--- config.mk ---
export PLATFORM = asap7
export DESIGN_NAME = unsigned_sqrt_radix2_flat
export DESIGN_NICKNAME = d
export VERILOG_FILES = /design/src/rtl/unsigned_sqrt_radix2_if.sv /design/src/rtl/unsigned_sqrt_radix2.sv /design/src/flat_wrapper.sv
export SDC_FILE = /design/constraint.sdc
export NUM_CORES = 1
export LEC_CHECK = 0
export BUFFER_PORTS_ARGS = -buffer_cell BUFx2_ASAP7_75t_R
export CAP_MARGIN = 20
export CORE_MARGIN = 1.5
export CORE_UTILIZATION = 33
export CORNER = BC
export DETAILED_ROUTE_END_ITERATION = 7
export HOLD_SLACK_MARGIN = 15.0
export SYNTH_ARGS = -nofsm -noshare
export SYNTH_HDL_FRONTEND = slang
export SYNTH_SLANG_ARGS = --single-unit
--- constraint.sdc ---
# times in ps, capacitances in fF
create_clock -name clk -period 335 [get_ports clk]
set_input_delay 67 -clock clk [delete_from_list [all_inputs] [get_ports clk]]
set_output_delay 67 -clock clk [all_outputs]
set_load 5 [all_outputs]
--- src/rtl/unsigned_sqrt_radix2_if.sv ---
// Request/response bundle between the FP square-root unit (master) and the
// iterative integer square-root core (slave).
interface unsigned_sqrt_radix2_if #(
   parameter int unsigned DATA_WIDTH = 57
);
   logic                  start;
   logic [DATA_WIDTH-1:0] radicand;
   logic                  busy;
   logic                  done;
   logic [DATA_WIDTH-1:0] result;
   logic [DATA_WIDTH:0]   remainder;

   modport master (
      output start, radicand,
      input  busy, done, result, remainder
   );

   modport slave (
      input  start, radicand,
      output busy, done, result, remainder
   );
endinterface

--- src/rtl/unsigned_sqrt_radix2.sv ---
// Radix-2 restoring integer square root: one root bit per cycle,
// Q = floor(sqrt(R * 2^W)) plus the exact remainder R * 2^W - Q^2.
module unsigned_sqrt_radix2 #(
   parameter int unsigned DATA_WIDTH = 57
) (
   input logic                   clk,
   input logic                   rst,
   unsigned_sqrt_radix2_if.slave sif
);
   localparam int unsigned W  = DATA_WIDTH;
   localparam int unsigned CW = $clog2(W);

   localparam logic [0:0] IDLE = 1'b0;
   localparam logic [0:0] RUN  = 1'b1;

   logic [0:0]     state;
   logic [W-1:0]   rem;
   logic [W-1:0]   q;
   logic [2*W-1:0] x;
   logic [CW-1:0]  cnt;

   logic [W+1:0]   p;
   logic [W+1:0]   t;
   logic           ge;
   logic [W:0]     rem_nxt;
   logic [W-1:0]   q_nxt;

   // Partial remainder never exceeds 2q, so W stored bits suffice between
   // steps; the subtraction only needs W+1 bits because the result fits there.
   always_comb begin
      p       = {rem, x[2*W-1 -: 2]};
      t       = {q, 2'b01};
      ge      = (p >= t);
      rem_nxt = ge ? (p[W:0] - t[W:0]) : p[W:0];
      q_nxt   = {q[W-2:0], ge};
   end

   assign sif.busy = (state == RUN);

   always_ff @(posedge clk or negedge rst) begin
      if (!rst) begin
         state         <= IDLE;
         rem           <= '0;
         q             <= '0;
         x             <= '0;
         cnt           <= '0;
         sif.done      <= 1'b0;
         sif.result    <= '0;
         sif.remainder <= '0;
      end else begin
         sif.done <= 1'b0;
         if (sif.start) begin
            // A new request always wins, abandoning any op in flight.
            state <= RUN;
            x     <= {sif.radicand, {W{1'b0}}};
            rem   <= '0;
            q     <= '0;
            cnt   <= CW'(W - 1);
         end else if (state == RUN) begin
            rem <= rem_nxt[W-1:0];
            q   <= q_nxt;
            x   <= x << 2;
            cnt <= cnt - CW'(1);
            if (cnt == '0) begin
               state         <= IDLE;
               sif.done      <= 1'b1;
               sif.result    <= q_nxt;
               sif.remainder <= rem_nxt;
            end
         end
      end
   end
endmodule

--- src/flat_wrapper.sv ---
// flat-port wrapper written by rule: the top's interface ports become plain ports
module unsigned_sqrt_radix2_flat 
#(
   parameter int unsigned DATA_WIDTH = 57
)
  (clk, rst, sif_start, sif_radicand, sif_busy, sif_done, sif_result, sif_remainder);
  unsigned_sqrt_radix2_if #(.DATA_WIDTH(DATA_WIDTH)) sif_i ();
  input logic clk;
  input logic rst;
  input wire logic [$bits(sif_i.start)-1:0] sif_start;
  input wire logic [$bits(sif_i.radicand)-1:0] sif_radicand;
  output wire logic [$bits(sif_i.busy)-1:0] sif_busy;
  output wire logic [$bits(sif_i.done)-1:0] sif_done;
  output wire logic [$bits(sif_i.result)-1:0] sif_result;
  output wire logic [$bits(sif_i.remainder)-1:0] sif_remainder;
  assign sif_i.start = sif_start;
  assign sif_i.radicand = sif_radicand;
  assign sif_busy = sif_i.busy;
  assign sif_done = sif_i.done;
  assign sif_result = sif_i.result;
  assign sif_remainder = sif_i.remainder;
  unsigned_sqrt_radix2 #(.DATA_WIDTH(DATA_WIDTH)) u_core (.clk(clk), .rst(rst), .sif(sif_i));
endmodule
--- asap7_excerpts/config.mk ---
# Some lines of asap7/config.mk
# The design's config.mk overrides what is set with ?=.
export DONT_USE_CELLS          = *x1p*_ASAP7* *xp*_ASAP7*
export DONT_USE_CELLS          += SDF* ICG*
export PLACE_DENSITY ?= 0.60
export MIN_ROUTING_LAYER       ?= M2
export MIN_CLK_ROUTING_LAYER   ?= M4
export MAX_ROUTING_LAYER       ?= M7
--- asap7_excerpts/tech.lef ---
# Some lines of asap7/lef/asap7_tech_1x_201209.lef
LAYER M1
  TYPE ROUTING ;
  DIRECTION VERTICAL ;
  PITCH 0.036 ;
  WIDTH 0.018 ;
END M1
LAYER M2
  TYPE ROUTING ;
  DIRECTION HORIZONTAL ;
  WIDTH 0.018 ;
  PITCH 0.045 0.036 ;
END M2
LAYER M3
  TYPE ROUTING ;
  DIRECTION VERTICAL ;
  PITCH 0.036 ;
  WIDTH 0.018 ;
END M3
LAYER M4
  TYPE ROUTING ;
  DIRECTION HORIZONTAL ;
  PITCH 0.048 ;
  WIDTH 0.024 ;
END M4
LAYER M5
  TYPE ROUTING ;
  DIRECTION VERTICAL ;
  PITCH 0.048 ;
  WIDTH 0.024 ;
END M5
LAYER M6
  TYPE ROUTING ;
  DIRECTION HORIZONTAL ;
  PITCH 0.064 ;
  WIDTH 0.032 ;
END M6
LAYER M7
  TYPE ROUTING ;
  DIRECTION VERTICAL ;
  PITCH 0.064 ;
  WIDTH 0.032 ;
  TYPE ROUTING ;
  DIRECTION VERTICAL ;
END M7
# Some lines of asap7/lef/asap7sc7p5t_28_R_1x_220121a.lef
SITE asap7sc7p5t
  CLASS CORE ;
  SIZE 0.054 BY 0.270 ;
END asap7sc7p5t
--- asap7_excerpts/setRC.tcl ---
# Some lines of asap7/setRC.tcl
# kohm/um and fF/um, for estimates until the routed wires are extracted.
set_layer_rc -layer M2 -resistance 4.62311E-02 -capacitance 1.84542E-01
set_layer_rc -layer M3 -resistance 3.63251E-02 -capacitance 1.53955E-01
set_layer_rc -layer M4 -resistance 2.03083E-02 -capacitance 1.89434E-01
set_layer_rc -layer M5 -resistance 1.93005E-02 -capacitance 1.71593E-01
set_layer_rc -layer M6 -resistance 1.18619E-02 -capacitance 1.76146E-01
set_layer_rc -layer M7 -resistance 1.25311E-02 -capacitance 1.47030E-01
set_wire_rc -signal -resistance 3.23151E-02 -capacitance 1.73323E-01
set_wire_rc -clock -resistance 5.13971E-02 -capacitance 1.44549E-01
--- asap7_excerpts/cells.lib ---
/* Parts of the Liberty data used for synthesis and timing (excerpt, values as in the source). It
   holds, for a selection of cell families, the type with the most instances after synthesis of the
   first run. It also covers part of the worst setup path after layout of the first run. Delay
   tables are given for some arcs of that path. The other tables are samples, cut to their first
   index points. All files have the units and conditions of the first. Other cells, attributes and
   tables are omitted. */
/* asap7/lib/NLDM/asap7sc7p5t_AO_RVT_FF_nldm_211120.lib.gz */
library (asap7sc7p5t_AO_RVT_FF_nldm_211120) {
  delay_model : table_lookup;
  capacitive_load_unit (1,ff);
  leakage_power_unit : "1pW";
  time_unit : "1ps";
  voltage_unit : "1V";
  nom_temperature : 0;
  nom_voltage : 0.77;
  operating_conditions (PVT_0P77V_0C) {
    process : 1;
    temperature : 0;
    voltage : 0.77;
  }
  lu_table_template (delay_template_7x7_x1) {
    variable_1 : input_net_transition;
    variable_2 : total_output_net_capacitance;
  }
  cell (AO21x1_ASAP7_75t_R) {
    area : 0.08748;
    leakage_power () {
      value : 82.0151;
    }
    pin (Y) {
      direction : output;
      function : "(A1 * A2) + (B)";
      max_capacitance : 46.08;
      timing () {
        related_pin : "A2";
        timing_sense : positive_unate;
        timing_type : combinational;
        cell_fall (delay_template_7x7_x1) {
          index_1 ("5, 10, 20, 40, 80, 160, 320");
          index_2 ("0.72, 1.44, 2.88, 5.76, 11.52, 23.04, 46.08");
          values ( \
            "13.5205, 15.6911, 19.4653, 26.3651, 39.7711, 66.3741, 119.53", \
            "14.8948, 17.0571, 20.8193, 27.7271, 41.1169, 67.7302, 120.902", \
            "17.4909, 19.6835, 23.4778, 30.3877, 43.7983, 70.4115, 123.585", \
            "21.1703, 23.4258, 27.2584, 34.3194, 47.8001, 74.4034, 127.569", \
            "26.5069, 28.8672, 32.8303, 39.9146, 53.4545, 80.2446, 133.423", \
            "34.1768, 36.7735, 40.9373, 48.097, 61.5962, 88.3598, 141.811", \
            "45.7735, 48.6897, 53.2838, 60.7222, 74.4077, 100.927, 154.238" \
          );
        }
      }
    }
    pin (A1) {
      direction : input;
      capacitance : 0.620008;
    }
    pin (A2) {
      direction : input;
      capacitance : 0.634173;
    }
    pin (B) {
      direction : input;
      capacitance : 0.634463;
    }
  }
}
/* asap7/lib/NLDM/asap7sc7p5t_INVBUF_RVT_FF_nldm_220122.lib.gz */
library (asap7sc7p5t_INVBUF_RVT_FF_nldm_211120) {
  cell (INVx1_ASAP7_75t_R) {
    area : 0.04374;
    leakage_power () {
      value : 32.6162;
    }
    pin (Y) {
      direction : output;
      function : "!A";
      max_capacitance : 46.08;
    }
    pin (A) {
      direction : input;
      capacitance : 0.683716;
    }
  }
}
/* asap7/lib/NLDM/asap7sc7p5t_OA_RVT_FF_nldm_211120.lib.gz */
library (asap7sc7p5t_OA_RVT_FF_nldm_211120) {
  lu_table_template (delay_template_7x7_x1) {
    variable_1 : input_net_transition;
    variable_2 : total_output_net_capacitance;
  }
  cell (OA211x2_ASAP7_75t_R) {
    area : 0.11664;
    pin (Y) {
      direction : output;
      function : "(A1 * B * C) + (A2 * B * C)";
      max_capacitance : 92.16;
      timing () {
        related_pin : "A1";
        timing_sense : positive_unate;
        timing_type : combinational;
        cell_fall (delay_template_7x7_x1) {
          index_1 ("5, 10, 20, 40, 80, 160, 320");
          index_2 ("1.44, 2.88, 5.76, 11.52, 23.04, 46.08, 92.16");
          values ( \
            "22.3442, 25.1284, 29.6738, 37.3822, 51.3795, 78.402, 132.084", \
            "23.382, 26.1797, 30.7215, 38.4405, 52.4282, 79.4527, 133.122", \
            "25.5373, 28.3181, 32.8476, 40.5566, 54.5544, 81.5686, 135.231", \
            "29.6306, 32.4652, 37.0322, 44.7566, 58.7274, 85.7134, 139.375", \
            "35.9326, 38.8888, 43.6299, 51.5342, 65.6721, 92.6947, 146.304", \
            "45.5305, 48.688, 53.6975, 61.8847, 76.2066, 103.418, 157.27", \
            "60.4809, 63.9684, 69.401, 77.8479, 92.7163, 119.754, 173.453" \
          );
        }
      }
    }
    pin (A1) {
      direction : input;
      capacitance : 0.541166;
    }
    pin (A2) {
      direction : input;
      capacitance : 0.570419;
    }
    pin (B) {
      direction : input;
      capacitance : 0.437017;
    }
    pin (C) {
      direction : input;
      capacitance : 0.447261;
    }
  }
}
/* asap7/lib/NLDM/asap7sc7p5t_SIMPLE_RVT_FF_nldm_211120.lib.gz */
library (asap7sc7p5t_SIMPLE_RVT_FF_nldm_250407) {
  lu_table_template (delay_template_7x7) {
    variable_1 : input_net_transition;
    variable_2 : total_output_net_capacitance;
  }
  cell (AND2x2_ASAP7_75t_R) {
    area : 0.08748;
    cell_leakage_power : 91.3895;
    leakage_power () {
      value : 91.3895;
    }
    pin (Y) {
      direction : output;
      function : "(A * B)";
      max_capacitance : 92.16;
      timing () {
        related_pin : "A";
        timing_sense : positive_unate;
        timing_type : combinational;
        cell_fall (delay_template_7x7) {
          index_1 ("5, 10, 20, 40, 80, 160, 320");
          index_2 ("1.44, 2.88, 5.76, 11.52, 23.04, 46.08, 92.16");
          values ( \
            "14.7889, 17.0451, 20.8803, 27.86, 41.3652, 68.1907, 121.715", \
            "16.4898, 18.7461, 22.5859, 29.5735, 43.0813, 69.8785, 123.438", \
            "19.8157, 22.0731, 25.917, 32.9184, 46.4411, 73.2667, 126.787", \
            "25.0816, 27.4386, 31.3662, 38.4146, 51.9648, 78.7589, 132.277", \
            "32.54, 35.0937, 39.1746, 46.3279, 59.9448, 86.7175, 140.217", \
            "43.3031, 46.1448, 50.5439, 57.8752, 71.442, 98.2539, 151.8", \
            "59.4116, 62.6412, 67.507, 75.2738, 89.032, 115.719, 169.205" \
          );
        }
      }
    }
    pin (A) {
      direction : input;
      capacitance : 0.565527;
    }
    pin (B) {
      direction : input;
      capacitance : 0.577011;
    }
  }
  cell (NAND2x1_ASAP7_75t_R) {
    area : 0.08748;
    cell_leakage_power : 73.0228;
    leakage_power () {
      value : 73.0228;
    }
    pin (Y) {
      direction : output;
      function : "(!A) + (!B)";
      max_capacitance : 46.08;
    }
    pin (A) {
      direction : input;
      capacitance : 1.07898;
    }
    pin (B) {
      direction : input;
      capacitance : 1.08055;
    }
  }
}
/* asap7/lib/NLDM/asap7sc7p5t_SEQ_RVT_FF_nldm_220123.lib */
library (asap7sc7p5t_SEQ_RVT_FF_nldm_220123) {
  power_lut_template (passive_power_template_7x1) {
    variable_1 : input_transition_time;
  }
  cell (DFFASRHQNx1_ASAP7_75t_R) {
    area : 0.37908;
    leakage_power () {
      value : 190.671;
    }
    pin (QN) {
      direction : output;
      function : "IQN";
      max_capacitance : 46.08;
    }
    pin (CLK) {
      direction : input;
      capacitance : 0.503152;
      internal_power () {
        when : "(!D * !RESETN * !SETN * !QN)";
        rise_power (passive_power_template_7x1) {
          index_1 ("5, 10");
          values ( \
            "0.3345, 0.32966" \
          );
        }
      }
    }
    pin (D) {
      direction : input;
      capacitance : 0.623429;
    }
    pin (RESETN) {
      direction : input;
      capacitance : 0.802909;
    }
    pin (SETN) {
      direction : input;
      capacitance : 1.16446;
    }
    ff (IQN,IQNN) {
      clear : "!SETN";
      clocked_on : "CLK";
      next_state : "!D";
      preset : "!RESETN";
    }
  }
}
# Yosys cells after proc, flatten, opt, wreduce, memory -nomap -nowiden
# Cells that the tools add are included.
# totals
out_inout_bits,117
ff_bits,351
# classes
magnitude_cmp,1
muxes,15
n_reduce_logical,3
n_addsub,2
n_bitwise,1
# op_table
cell,n
114-bit two-way mux,2
57-bit two-way mux,4
59-bit >= comparator,1
58-bit two-way mux,1
58-bit subtractor,1
6-bit two-way mux,2
6-bit zero test,1
1-bit two-way mux,6
"6-bit by 1-bit subtractor with 6-bit output, second input constant",1
3-bit AND reduction,1
2-bit nonzero test,1
1-bit inverter,1

# Longest topological paths before layout
# Gate-level depths: netlist of the first run.
# logic_depth
word_depth,4
mapped_depth,14

# Least setup slack after synthesis of the first run
# Ideal clock, no wire load.
# synth_timing
path_type,flip-flop to flip-flop
start,register u_core.rem[30]
end,register u_core.rem[30]
setup_slack_ps,1.3
synth_period_minus_slack_ps,333.7
stages_incl_launch_ff,13
required_ps,320.2
setup_ps,14.8
arrival_ps,318.8
cell_sequence,DFFASRHQNx1 > XNOR2x1 > AND4x1 > AND2x2 > AND2x2 > OA31x2 > OA31x2 > OA31x2 > OR2x6 > BUFx12f > BUFx12f > AND5x1 > AO221x2
# synth_via
elab_chain_len,4
# synth_lines
item,line_no,text
from (decl),unsigned_sqrt_radix2.sv:17,logic [W-1:0] rem;
from (signal assigned),unsigned_sqrt_radix2.sv:60,rem <= rem_nxt[W-1:0];
59-bit >= comparator,unsigned_sqrt_radix2.sv:33,ge = (p >= t);
58-bit two-way mux,unsigned_sqrt_radix2.sv:34,rem_nxt = ge ? (p[W:0] - t[W:0]) : p[W:0];
57-bit two-way mux,unsigned_sqrt_radix2.sv:59,end else if (state == RUN) begin
57-bit two-way mux,unsigned_sqrt_radix2.sv:52,if (sif.start) begin
# Every way passes these cells. The select of a mux whose other input is x is not followed.
# A chain may end at the register's enable or synchronous reset.

# Worst setup path after layout of the first run
# layout_timing
start,register u_core.q[41]
end,register u_core.sif.remainder[50] (netlist name)
# layout_via
elab_chain_len,2
elab_cells_between_ends,3
# layout_lines
item,line_no,text
from (decl),unsigned_sqrt_radix2.sv:18,logic [W-1:0] q;
from (signal assigned),unsigned_sqrt_radix2.sv:61,q <= q_nxt;
58-bit subtractor or 59-bit >= comparator (tied branches),"unsigned_sqrt_radix2.sv:34, unsigned_sqrt_radix2.sv:33",
58-bit two-way mux (*),unsigned_sqrt_radix2.sv:34,
# Mark *: on every way between the ends. The rest lies on a longest branch, timed or not.

# Cells and area after synthesis of the first run, for the excerpt's cell types
# synth_cell_usage
cell_type,n,total_area_um2
DFFASRHQNx1,294,111.450
INVx1,257,11.241
NAND2x1,218,19.071
AND2x2,215,18.808
AO21x1,172,15.047
OA211x2,158,18.429
types not in the excerpt (46),748,91.621
total,2062,285.666

# Worst setup path after layout of the first run, arc by arc
# Extracted parasitics: loads include the wires, and delays are computed at the effective capacitance, not at the whole load.
# layout_launch
path_type,flip-flop to flip-flop
launch_clock_arrival_ps,72.9
# layout_path_arcs
cell_type,arc,edge_in_out,input_wire_delay_ps,input_slew_ps,output_load_fF,cell_delay_ps,out_arrival_ps
DFFASRHQNx1,CLK to QN,rise to fall,0.0,15.4,6.18,59.7,132.6
AND2x2,A to Y,fall to fall,1.6,45.1,1.80,26.6,160.8
MAJx2,C to Y,fall to fall,0.1,9.3,1.74,21.1,182.0
AO21x1,A2 to Y,fall to fall,0.2,10.3,2.05,18.6,200.9
AO221x1,B2 to Y,fall to fall,0.1,13.8,2.05,26.1,227.2
OA211x2,A1 to Y,fall to fall,0.4,15.8,1.21,24.1,251.7
OA31x2,B1 to Y,fall to fall,0.2,10.5,8.38,31.7,283.5
BUFx6f,A to Y,fall to fall,0.4,27.9,2.46,17.9,301.8
OA211x2,A2 to Y,fall to fall,0.5,6.4,0.84,21.5,323.7
OA211x2,C to Y,fall to fall,0.1,9.6,3.24,31.9,355.7
XNOR2x2,B to Y,fall to rise,0.3,15.9,1.06,22.7,378.7
AO21x1,A2 to Y,rise to rise,0.1,7.8,0.76,13.3,392.1
# layout_capture
arrival_ps,392.1
required_ps,389.5
setup_slack_ps,-2.6

==> impl_metrics.tcl, run 1 <==
set metrics [dict create \
    first_iter_violations 430 \
    status "finished with violations" \
    p_per_area_nw_per_um2 20760 \
    power_uw 7126 \
    ys_warn_count 1 \
    power_leakage_uw 0.2126 \
    min_path_type "input pin to register" \
    max_stage_delay_ps 60 \
    slowest_stage "DFFASRHQNx1" \
    violations "setup timing" \
    worstMarginPinSlew_ps 171.8 \
    synth_top_flop_cell "DFFASRHQNx1" \
    hold_slack_ps 18.48 \
    overflow 0 \
    synth_top_area_frac 0.3901 \
    worst_r2r_startpoint "u_core.q[41]" \
    cp.required_ps 389 \
    skew_ps 9.206 \
    pre_cts_slack_ps -8.755 \
    crit_path_frequent_cell "OA211x2" \
    final_cell_mix "DFFASRHQNx1, TIEHIx1, INVx1" \
    end_kind "register" \
    route.m3.wl_um 3565 \
    synth_area_um2 285.7 \
    yosysSeqAreaShare 0.3901 \
    yosysUniqueCellTypes 52 \
    arrival_ps 392 \
    cts_buffers 19 \
    wl_m2_um 2926 \
    clk_pin_slew_ps 15 \
    cp_cell_sequence "AND2x2 > MAJx2 > AO21x1 > AO221x1 > OA211x2 > OA31x2 > BUFx6f > OA211x2 > OA211x2 > XNOR2x2 > AO21x1" \
    dp_hpwl_um 5577 \
    h-tree-depth 1 \
    wirelength_um 7512 \
    grt_max_degree 90 \
    fp.dieW_um 32.42 \
    vias 21844 \
    rsz0062_at_grt "true" \
    synth_cells 2062 \
    setup_ws_ps -2.643 \
    synth_largest_area_cell "DFFASRHQNx1" \
    die_h_um 32.42 \
    start_util 0.3335 \
    post-route-period-util 1.008 \
    place.gp.congestion 0.5748 \
    slew_violations 0 \
    setup_viol 2 \
    cts_tree "built" \
    synthTopCellsByArea "DFFASRHQNx1, NAND2x1, AND2x2" \
    core-area_um2 856.6 \
    grt_pass1_vias 19645 \
    cts_sinks 294 \
    grt_pass1_wl_um 11160 \
    area_growth_syn_to_layout_pct 20.14 \
    crit_path_start "u_core.q[41]" \
    min_from "sif_radicand[10]" \
    crit_fanout 6 \
    crit_type "register to register" \
    drtAntennaViolNets 0 \
    final_net_count 2777 \
    route.detailed.drc 0 \
    critPathTopFamily "compound AO/OA/AOI/OAI gates" \
    clock.fmax_mhz 2962 \
    viasPerCell 7.281 \
    ys_ff_latch 294 \
    critPathLaunchType "register" \
    drive_gt1_frac 0.4412 \
    finalHoldViolCount 0 \
    port_buffers 176 \
    worst-path-buf-inv 1 \
    dieArea_um2 1051 \
    drt_first_pass_iters 4 \
    timing.setup.tns_ps -3.513 \
    clockRootBuffer "BUFx8" \
    ys_async_sr_fraction 1.000 \
    slew_headroom 0.4631 \
    routedWlPerCell_um 2.504 \
    max_cap_viol_count 0 \
    period_needed_ps 337.6 \
    finish.utilization 0.4007 \
    dr_wl_m4_um 827 \
    num_io_pins 177 \
    syn_avg_cell_area_um2 0.1385 \
    insertedDiodeCount 0 \
    std_cell_rows 108 \
    peakVddDrop_mv 7.676 \
    worstSkewPairLatency_ps 73 \
    grt_usage 0.08321 \
    clk_path_buf_depth 3 \
]
-- tightest hold or removal path: stages --
cell and delay (ps):
BUFx2 10, BUFx2 12, AO21x1 13
-- repair_timing --
item                       CTS  global route
resized for setup            8            10
setup buffers               10            24
gates cloned                 2             0
hold endpoints to repair    84             1
hold buffers                59             1
setup endpoints to repair   56            68
pin swaps                   10            28
-- layer usage --
layer,global-route usage,part of all wire,vias up
M7,0,0,-
M6,0,0,0
M5,0.01242,0.026,2
M4,0.02389,0.11,152
M3,0.1659,0.47,1387
M2,0.2035,0.39,12369
M1,-,-,7934
-- worst paths after layout --
path | to | slack, ps | cells past startpoint
min in group asynchronous | u_core.rem[44] | 27 | 3
worst max-delay path | u_core.sif.remainder[50] | -3 | 11
worst max register to register | u_core.sif.remainder[50] | -3 | 11
max in group asynchronous | u_core.x[72] | 245 | 3
worst min-delay path | u_core.x[67] | 18 | 3
worst min register to register | u_core.cnt[5] | 39 | 1
-- cell type report --
cell class              instances  area [µm²]
tie cells                     294       12.86
clock buffers                  25       6.619
clock inverters                 9       1.181
multi-input cells            1379       153.0
well taps                     271       7.902
fillers                      4219       513.4
flip-flops and latches        294       111.5
repair buffers                470       38.86
inverters                     258       11.37
-- registers in the layout (all words and copies together), names as in the netlist --
register and flops:
u_core.sif.done 1, u_core.rem 57, u_core.sif.result 57, u_core.cnt 6, u_core.x 57, u_core.sif.remainder 58, u_core.sif.busy 1, u_core.q 57
-- power breakdown --
| group | total (µW) | switching, µW | internal, µW |
|---|---|---|---|
| combinational | 4870 | 2220 | 2650 |
| sequential | 1160 | 100 | 1060 |
| clock | 1100 | 524 | 575 |
| total | 7130 | 2850 | 4280 |
-- cell usage after synthesis, drive strengths merged, types with 4 or more instances --
master and number:
DFFASRHQN 294, MAJ 19, AO31 11, AO22 18, XOR2 10, NAND2 218
AO211 4, OA211 158, OA31 13, AOI221 5, OA21 98, AOI21 32
AO32 7, OA22 7, NOR2 21, XNOR2 140, OAI22 32, OR4 5
OR2 18, OAI21 8, AND5 7, AO221 37, AND4 17, BUF 132
NOR3 6, AND2 215, INV 258, OR3 36, AND3 48, AO21 173
AOI211 4
-- per-stage QoR --
stage	area, µm²	std cells
floorplan	298.5	2355
global placement	327.1	2870
detailed placement	327.1	2870
CTS	340.7	2975
global route	343.2	3000
finish	343.2	3000
-- kinds of logic (layout without fill, tap and decap cells) --
logic type      count (synthesis)  in the layout  synth area share
compound gates                612            612            0.2503
xor+xnor                      150            150           0.08539
fa+ha+maj                      20             20          0.009442
buf+inv                       390            762           0.07727
flops                         294            294            0.3901
other cells                     1            294         0.0001531
simple gates                  595            597            0.1873
(Power assumes the default switching activity.)
==> inputs of run 2 (changes only) <==
CAP_MARGIN = not set   (was 20)
CTS_BUF_LIST = BUFx16f_ASAP7_75t_R   (was not set)
TNS_END_PERCENT = 30   (was not set)
==> impl_metrics.tcl, run 2 (synthesized netlist as in run 1, its figures left out) <==
set metrics [dict create \
    overflow 0 \
    grt_pass1_vias 19578 \
    min_path_type "input pin to asynchronous set/reset pin" \
    grt_max_degree 90 \
    power_uw 7105 \
    wl_m2_um 2909 \
    slew_headroom 0.4699 \
    power_leakage_uw 0.2129 \
    viasPerCell 7.286 \
    routedWlPerCell_um 2.490 \
    vias 21829 \
    die_h_um 32.42 \
    port_buffers 176 \
    p_int_uw 4254 \
    crit_fanout 6 \
    place.gp.congestion 0.5748 \
    cts_sinks 294 \
    clk_pin_slew_ps 13 \
    final_net_count 2773 \
    end_kind "register" \
    skew_ps 7.795 \
    final-seq-area_um2 111.5 \
    clock.fmax_mhz 2956 \
    arrival_ps 382 \
    largest_register_ffs 58 \
    post-route-period-util 1.010 \
    dp_hpwl_um 5577 \
    first_iter_violations 427 \
    period_needed_ps 338.3 \
    fp.dieW_um 32.42 \
    status "finished with violations" \
    violations "setup timing" \
    multiInputGateArea_um2 153.1 \
    placed_cells 2870 \
    crit_type "register to register" \
    power_frac_seq 0.163 \
    crit_path_frequent_cell "OA211x2" \
    clock_power_share 0.151 \
    num_io_pins 177 \
    final_cell_mix "DFFASRHQNx1, TIEHIx1, INVx1" \
    max_cap_viol_count 0 \
    slew_violations 0 \
    drtAntennaViolNets 0 \
    slowest_stage "DFFASRHQNx1" \
    grt_pass1_wl_um 11090 \
    dr_wl_m4_um 829 \
    final_cell_count_no_fill 2996 \
    area_growth_syn_to_layout_pct 20.06 \
    insertedDiodeCount 0 \
    largest-register "u_core.sif.remainder" \
    finalHoldViolCount 0 \
    std_cell_rows 108 \
    drt_first_pass_iters 4 \
    worstSkewPairLatency_ps 62 \
    worstMarginPinSlew_ps 169.6 \
    setup_viol 3 \
    critPathLaunchType "register" \
    clk_path_buf_depth 3 \
    h-tree-depth 1 \
    start_util 0.3335 \
    setup_ws_ps -3.276 \
    swShare 0.4012 \
    cts_tree "built" \
    rsz0062_at_grt "true" \
    comb_power_share 0.686 \
    peakVddDrop_mv 8.443 \
    nFillCells 4211 \
    p_per_area_nw_per_um2 20720 \
    cp_cell_sequence "BUFx3 > BUFx6f > NAND2x2 > AO221x1 > OA211x2 > OR3x1 > OA31x2 > OA31x2 > BUFx6f > OA211x2 > OA211x2 > XNOR2x2 > AO21x1" \
    hold_slack_ps 19.97 \
    clockRootBuffer "BUFx16f" \
    core-area_um2 856.6 \
    cts_buffers 19 \
    dieArea_um2 1051 \
    max_stage_delay_ps 48 \
    finish.utilization 0.4004 \
    drive_gt1_frac 0.4393 \
    cp.required_ps 379 \
    route.detailed.drc 0 \
    p_sw_uw 2851 \
    route.m3.wl_um 3536 \
    wirelength_um 7459 \
    grt_usage 0.08258 \
]
## run 2: metal layers
layer,vias up,GRT usage,part of all wire
M1,7923,-,-
M2,12420,0.2028,0.39
M3,1338,0.1641,0.47
M4,148,0.02374,0.11
M5,0,0.01204,0.025
M6,0,0,0
M7,-,0,0
## run 2: power by group through the flow
stage	Sequential (µW)	Clock, µW	Combinational [µW]
2_1_floorplan	1200	0	3850
3_3_place_gp	1180	0	4580
3_5_place_dp	1180	0	4600
4_1_cts	1160	1090	4710
5_1_grt	1160	1130	5030
6_report	1160	1070	4870
## run 2: path summary, 6_finish.rpt
check | end | from | depth (start not counted) | slack (ps)
worst max-delay path | u_core.sif.remainder[50] | u_core.rem[22] | 13 | -3
worst min-delay path | u_core.sif.result[28] | rst | 2 | 20
worst max register to register | u_core.sif.remainder[50] | u_core.rem[22] | 13 | -3
worst min register to register | u_core.cnt[5] | u_core.cnt[5] | 1 | 39
max in group asynchronous | u_core.x[80] | rst | 3 | 214
min in group clk | u_core.x[113] | sif_radicand[56] | 2 | 21
## run 2: critical path, delay by kind of cell (launching register included)
kind	cells	cell delay (ps)
xor gates and xnor gates	1	23
AOI/OAI and AO/OA	7	169
DFF	1	48
buffers and inverters	3	50
and+or+nand+nor	2	29
## run 2: layout make-up
type                       count  area share
clock buffer                  19     0.01777
tap                          271     0.02304
multi-input combinational   1379      0.4464
sequential                   294      0.3249
inverter                     258     0.03320
clock inverter                15    0.004379
timing repair buffer         466      0.1128
tie                          294     0.03749
## run 2: repair_timing
item	CTS	global route
pin swaps	5	35
hold buffers	53	0
setup buffers	5	32
gates resized for setup	5	16
hold endpoints to repair	79	0
gates cloned	2	0
setup endpoints to repair	49	89
## run 2: stage by stage
| stage | setup WS, ps | cell area (µm²) | setup TNS, ps |
|---|---|---|---|
| 6_report | -3.276 | 343.0 | -7.706 |
| 3_3_place_gp | -6.868 | 327.1 | -56.05 |
| 4_1_cts | -3.396 | 339.6 | -10.05 |
| 5_1_grt | -8.752 | 343.0 | -38.21 |
| 3_5_place_dp | -8.755 | 327.1 | -125.5 |
| 2_1_floorplan | 1.331 | 298.5 | 0 |
==> inputs of run 3 (changes only) <==
CORE_ASPECT_RATIO = 0.8   (was not set)
REMOVE_ABC_BUFFERS = 1   (was not set)
clock period = 404 ps   (was 335 ps; I/O delays follow)
==> impl_metrics.tcl, run 3 (synthesized netlist as in run 1, its figures left out) <==
set metrics [dict create \
    cts_buffers 18 \
    fp.dieW_um 35.89 \
    route.detailed.drc 0 \
    vias 20759 \
    first_iter_violations 526 \
    hold_slack_ps 27.72 \
    rsz0062_at_grt "false" \
    swShare 0.4111 \
    final_net_count 2536 \
    insertedDiodeCount 0 \
    finish.utilization 0.3724 \
    min_path_type "input pin to asynchronous set/reset pin" \
    worstMarginPinSlew_ps 245.8 \
    slew_headroom 0.2318 \
    final_cell_mix "DFFASRHQNx1, TIEHIx1, INVx1" \
    p_int_uw 3194 \
    worst-path-buf-inv 1 \
    timing.setup.tns_ps 0 \
    start_util 0.3322 \
    post-route-period-util 0.9633 \
    clockRootBuffer "BUFx16f" \
    clk_pin_slew_ps 14 \
    comb_power_share 0.659 \
    die_h_um 29.32 \
    grt_usage 0.07798 \
    end_kind "register" \
    drtAntennaViolNets 0 \
    p_per_area_nw_per_um2 16940 \
    crit_type "register to register" \
    grt_pass1_vias 18332 \
    power_leakage_uw 0.1887 \
    cts_resized 0 \
    h-tree-depth 1 \
    drt_first_pass_iters 4 \
    p_sw_uw 2231 \
    status "finished, final reports clean" \
    cts_tree "built" \
    cp_cell_sequence "XNOR2x1 > AND4x1 > AND2x2 > AND2x2 > OA31x2 > OA31x2 > OA31x2 > OR2x6 > BUFx6f > AND2x2 > XNOR2x2 > OAI22x1" \
    core-area_um2 859.9 \
    clock.fmax_mhz 2570 \
    critPathTopFamily "simple AND/OR/NAND/NOR gates" \
    viasPerCell 7.607 \
    largest_register_ffs 58 \
    cp.required_ps 444 \
    max_cap_viol_count 0 \
    routedWlPerCell_um 2.591 \
    slew_violations 0 \
    finalHoldViolCount 0 \
    max_stage_delay_ps 60 \
    grt_pass1_wl_um 10630 \
    drive_gt1_frac 0.3821 \
    place.gp.congestion 0.5872 \
    power_frac_seq 0.183 \
    dieArea_um2 1052 \
    num_io_pins 177 \
    area_growth_syn_to_layout_pct 12.11 \
    postCtsSetupBuffers 0 \
    setup_viol 0 \
    clk_path_buf_depth 3 \
    arrival_ps 430 \
    crit_fanout 32 \
    holdBufCountCts 0 \
    skew_ps 8.328 \
    period_needed_ps 389.2 \
    dp_hpwl_um 5193 \
    critPathLaunchType "register" \
    worstSkewPairLatency_ps 61 \
    cts_sinks 294 \
    slowest_stage "DFFASRHQNx1" \
    peakVddDrop_mv 6.524 \
    port_buffers 176 \
    wirelength_um 7072 \
    clock_power_share 0.159 \
    grt_max_degree 100 \
    largest-register "u_core.sif.remainder" \
    nFillCells 4123 \
    std_cell_rows 97 \
    overflow 0 \
]
-- run 3: path summary, 6_finish.rpt --
kind                             startpoint                    end  slack, ps  depth (start not counted)
max in group asynchronous               rst   u_core.sif.result[1]        270                          2
max reg2reg                  u_core.rem[30]         u_core.rem[21]         15                         12
min                                     rst  u_core.sif.result[32]         28                          1
min in group clk           sif_radicand[16]           u_core.x[73]         32                          2
min reg2reg                   u_core.cnt[5]          u_core.cnt[5]         38                          1
max                          u_core.rem[30]         u_core.rem[21]         15                         12
-- run 3: cell type report --
class	count	area, µm²	share of cell area
Timing Repair Buffer	232	18.39	0.05741
Tap cell	243	7.086	0.02213
Clock buffer	19	6.094	0.01903
Tie cell	294	12.86	0.04015
Inverter	258	11.37	0.03551
Sequential cell	294	111.5	0.3480
Multi-Input combinational cell	1377	152.2	0.4753
Clock inverter	12	0.7873	0.002458
-- run 3: power by group through the flow --
stage | sequential [µW] | combinational, µW | clock (µW)
2_1_floorplan | 994 | 3090 | 0
3_3_place_gp | 1010 | 3530 | 0
3_5_place_dp | 1010 | 3550 | 0
4_1_cts | 992 | 3560 | 874
6_report | 991 | 3570 | 860
5_1_grt | 997 | 3710 | 906
-- run 3: worst register-to-register path, stage delays in order (launching register included) --
cell         delay (ps)
DFFASRHQNx1          60
XNOR2x1              24
AND4x1               40
AND2x2               23
AND2x2               16
OA31x2               20
OA31x2               25
OA31x2               33
OR2x6                34
BUFx6f               37
AND2x2               21
XNOR2x2              27
OAI22x1              12
-- run 3: routing by layer --
| layer | global-route usage | wire length, µm |
|---|---|---|
| M7 | 0 | 0 |
| M6 | 0 | 0 |
| M5 | 0.01454 | 232 |
| M4 | 0.01690 | 623 |
| M3 | 0.1486 | 3272 |
| M2 | 0.2022 | 2942 |
-- run 3: through the flow --
step / power, µW / area [µm²] / worst slack (ps) / instances
2_1_floorplan: 4086 / 287.7 / -907.1 / 2223
5_1_grt: 5608 / 320.3 / 6.401 / 2729
3_5_place_dp: 4559 / 313.4 / 27.96 / 2698
3_3_place_gp: 4542 / 313.4 / 30.26 / 2698
6_report: 5425 / 320.3 / 14.84 / 2729
4_1_cts: 5427 / 320.3 / 24.78 / 2729
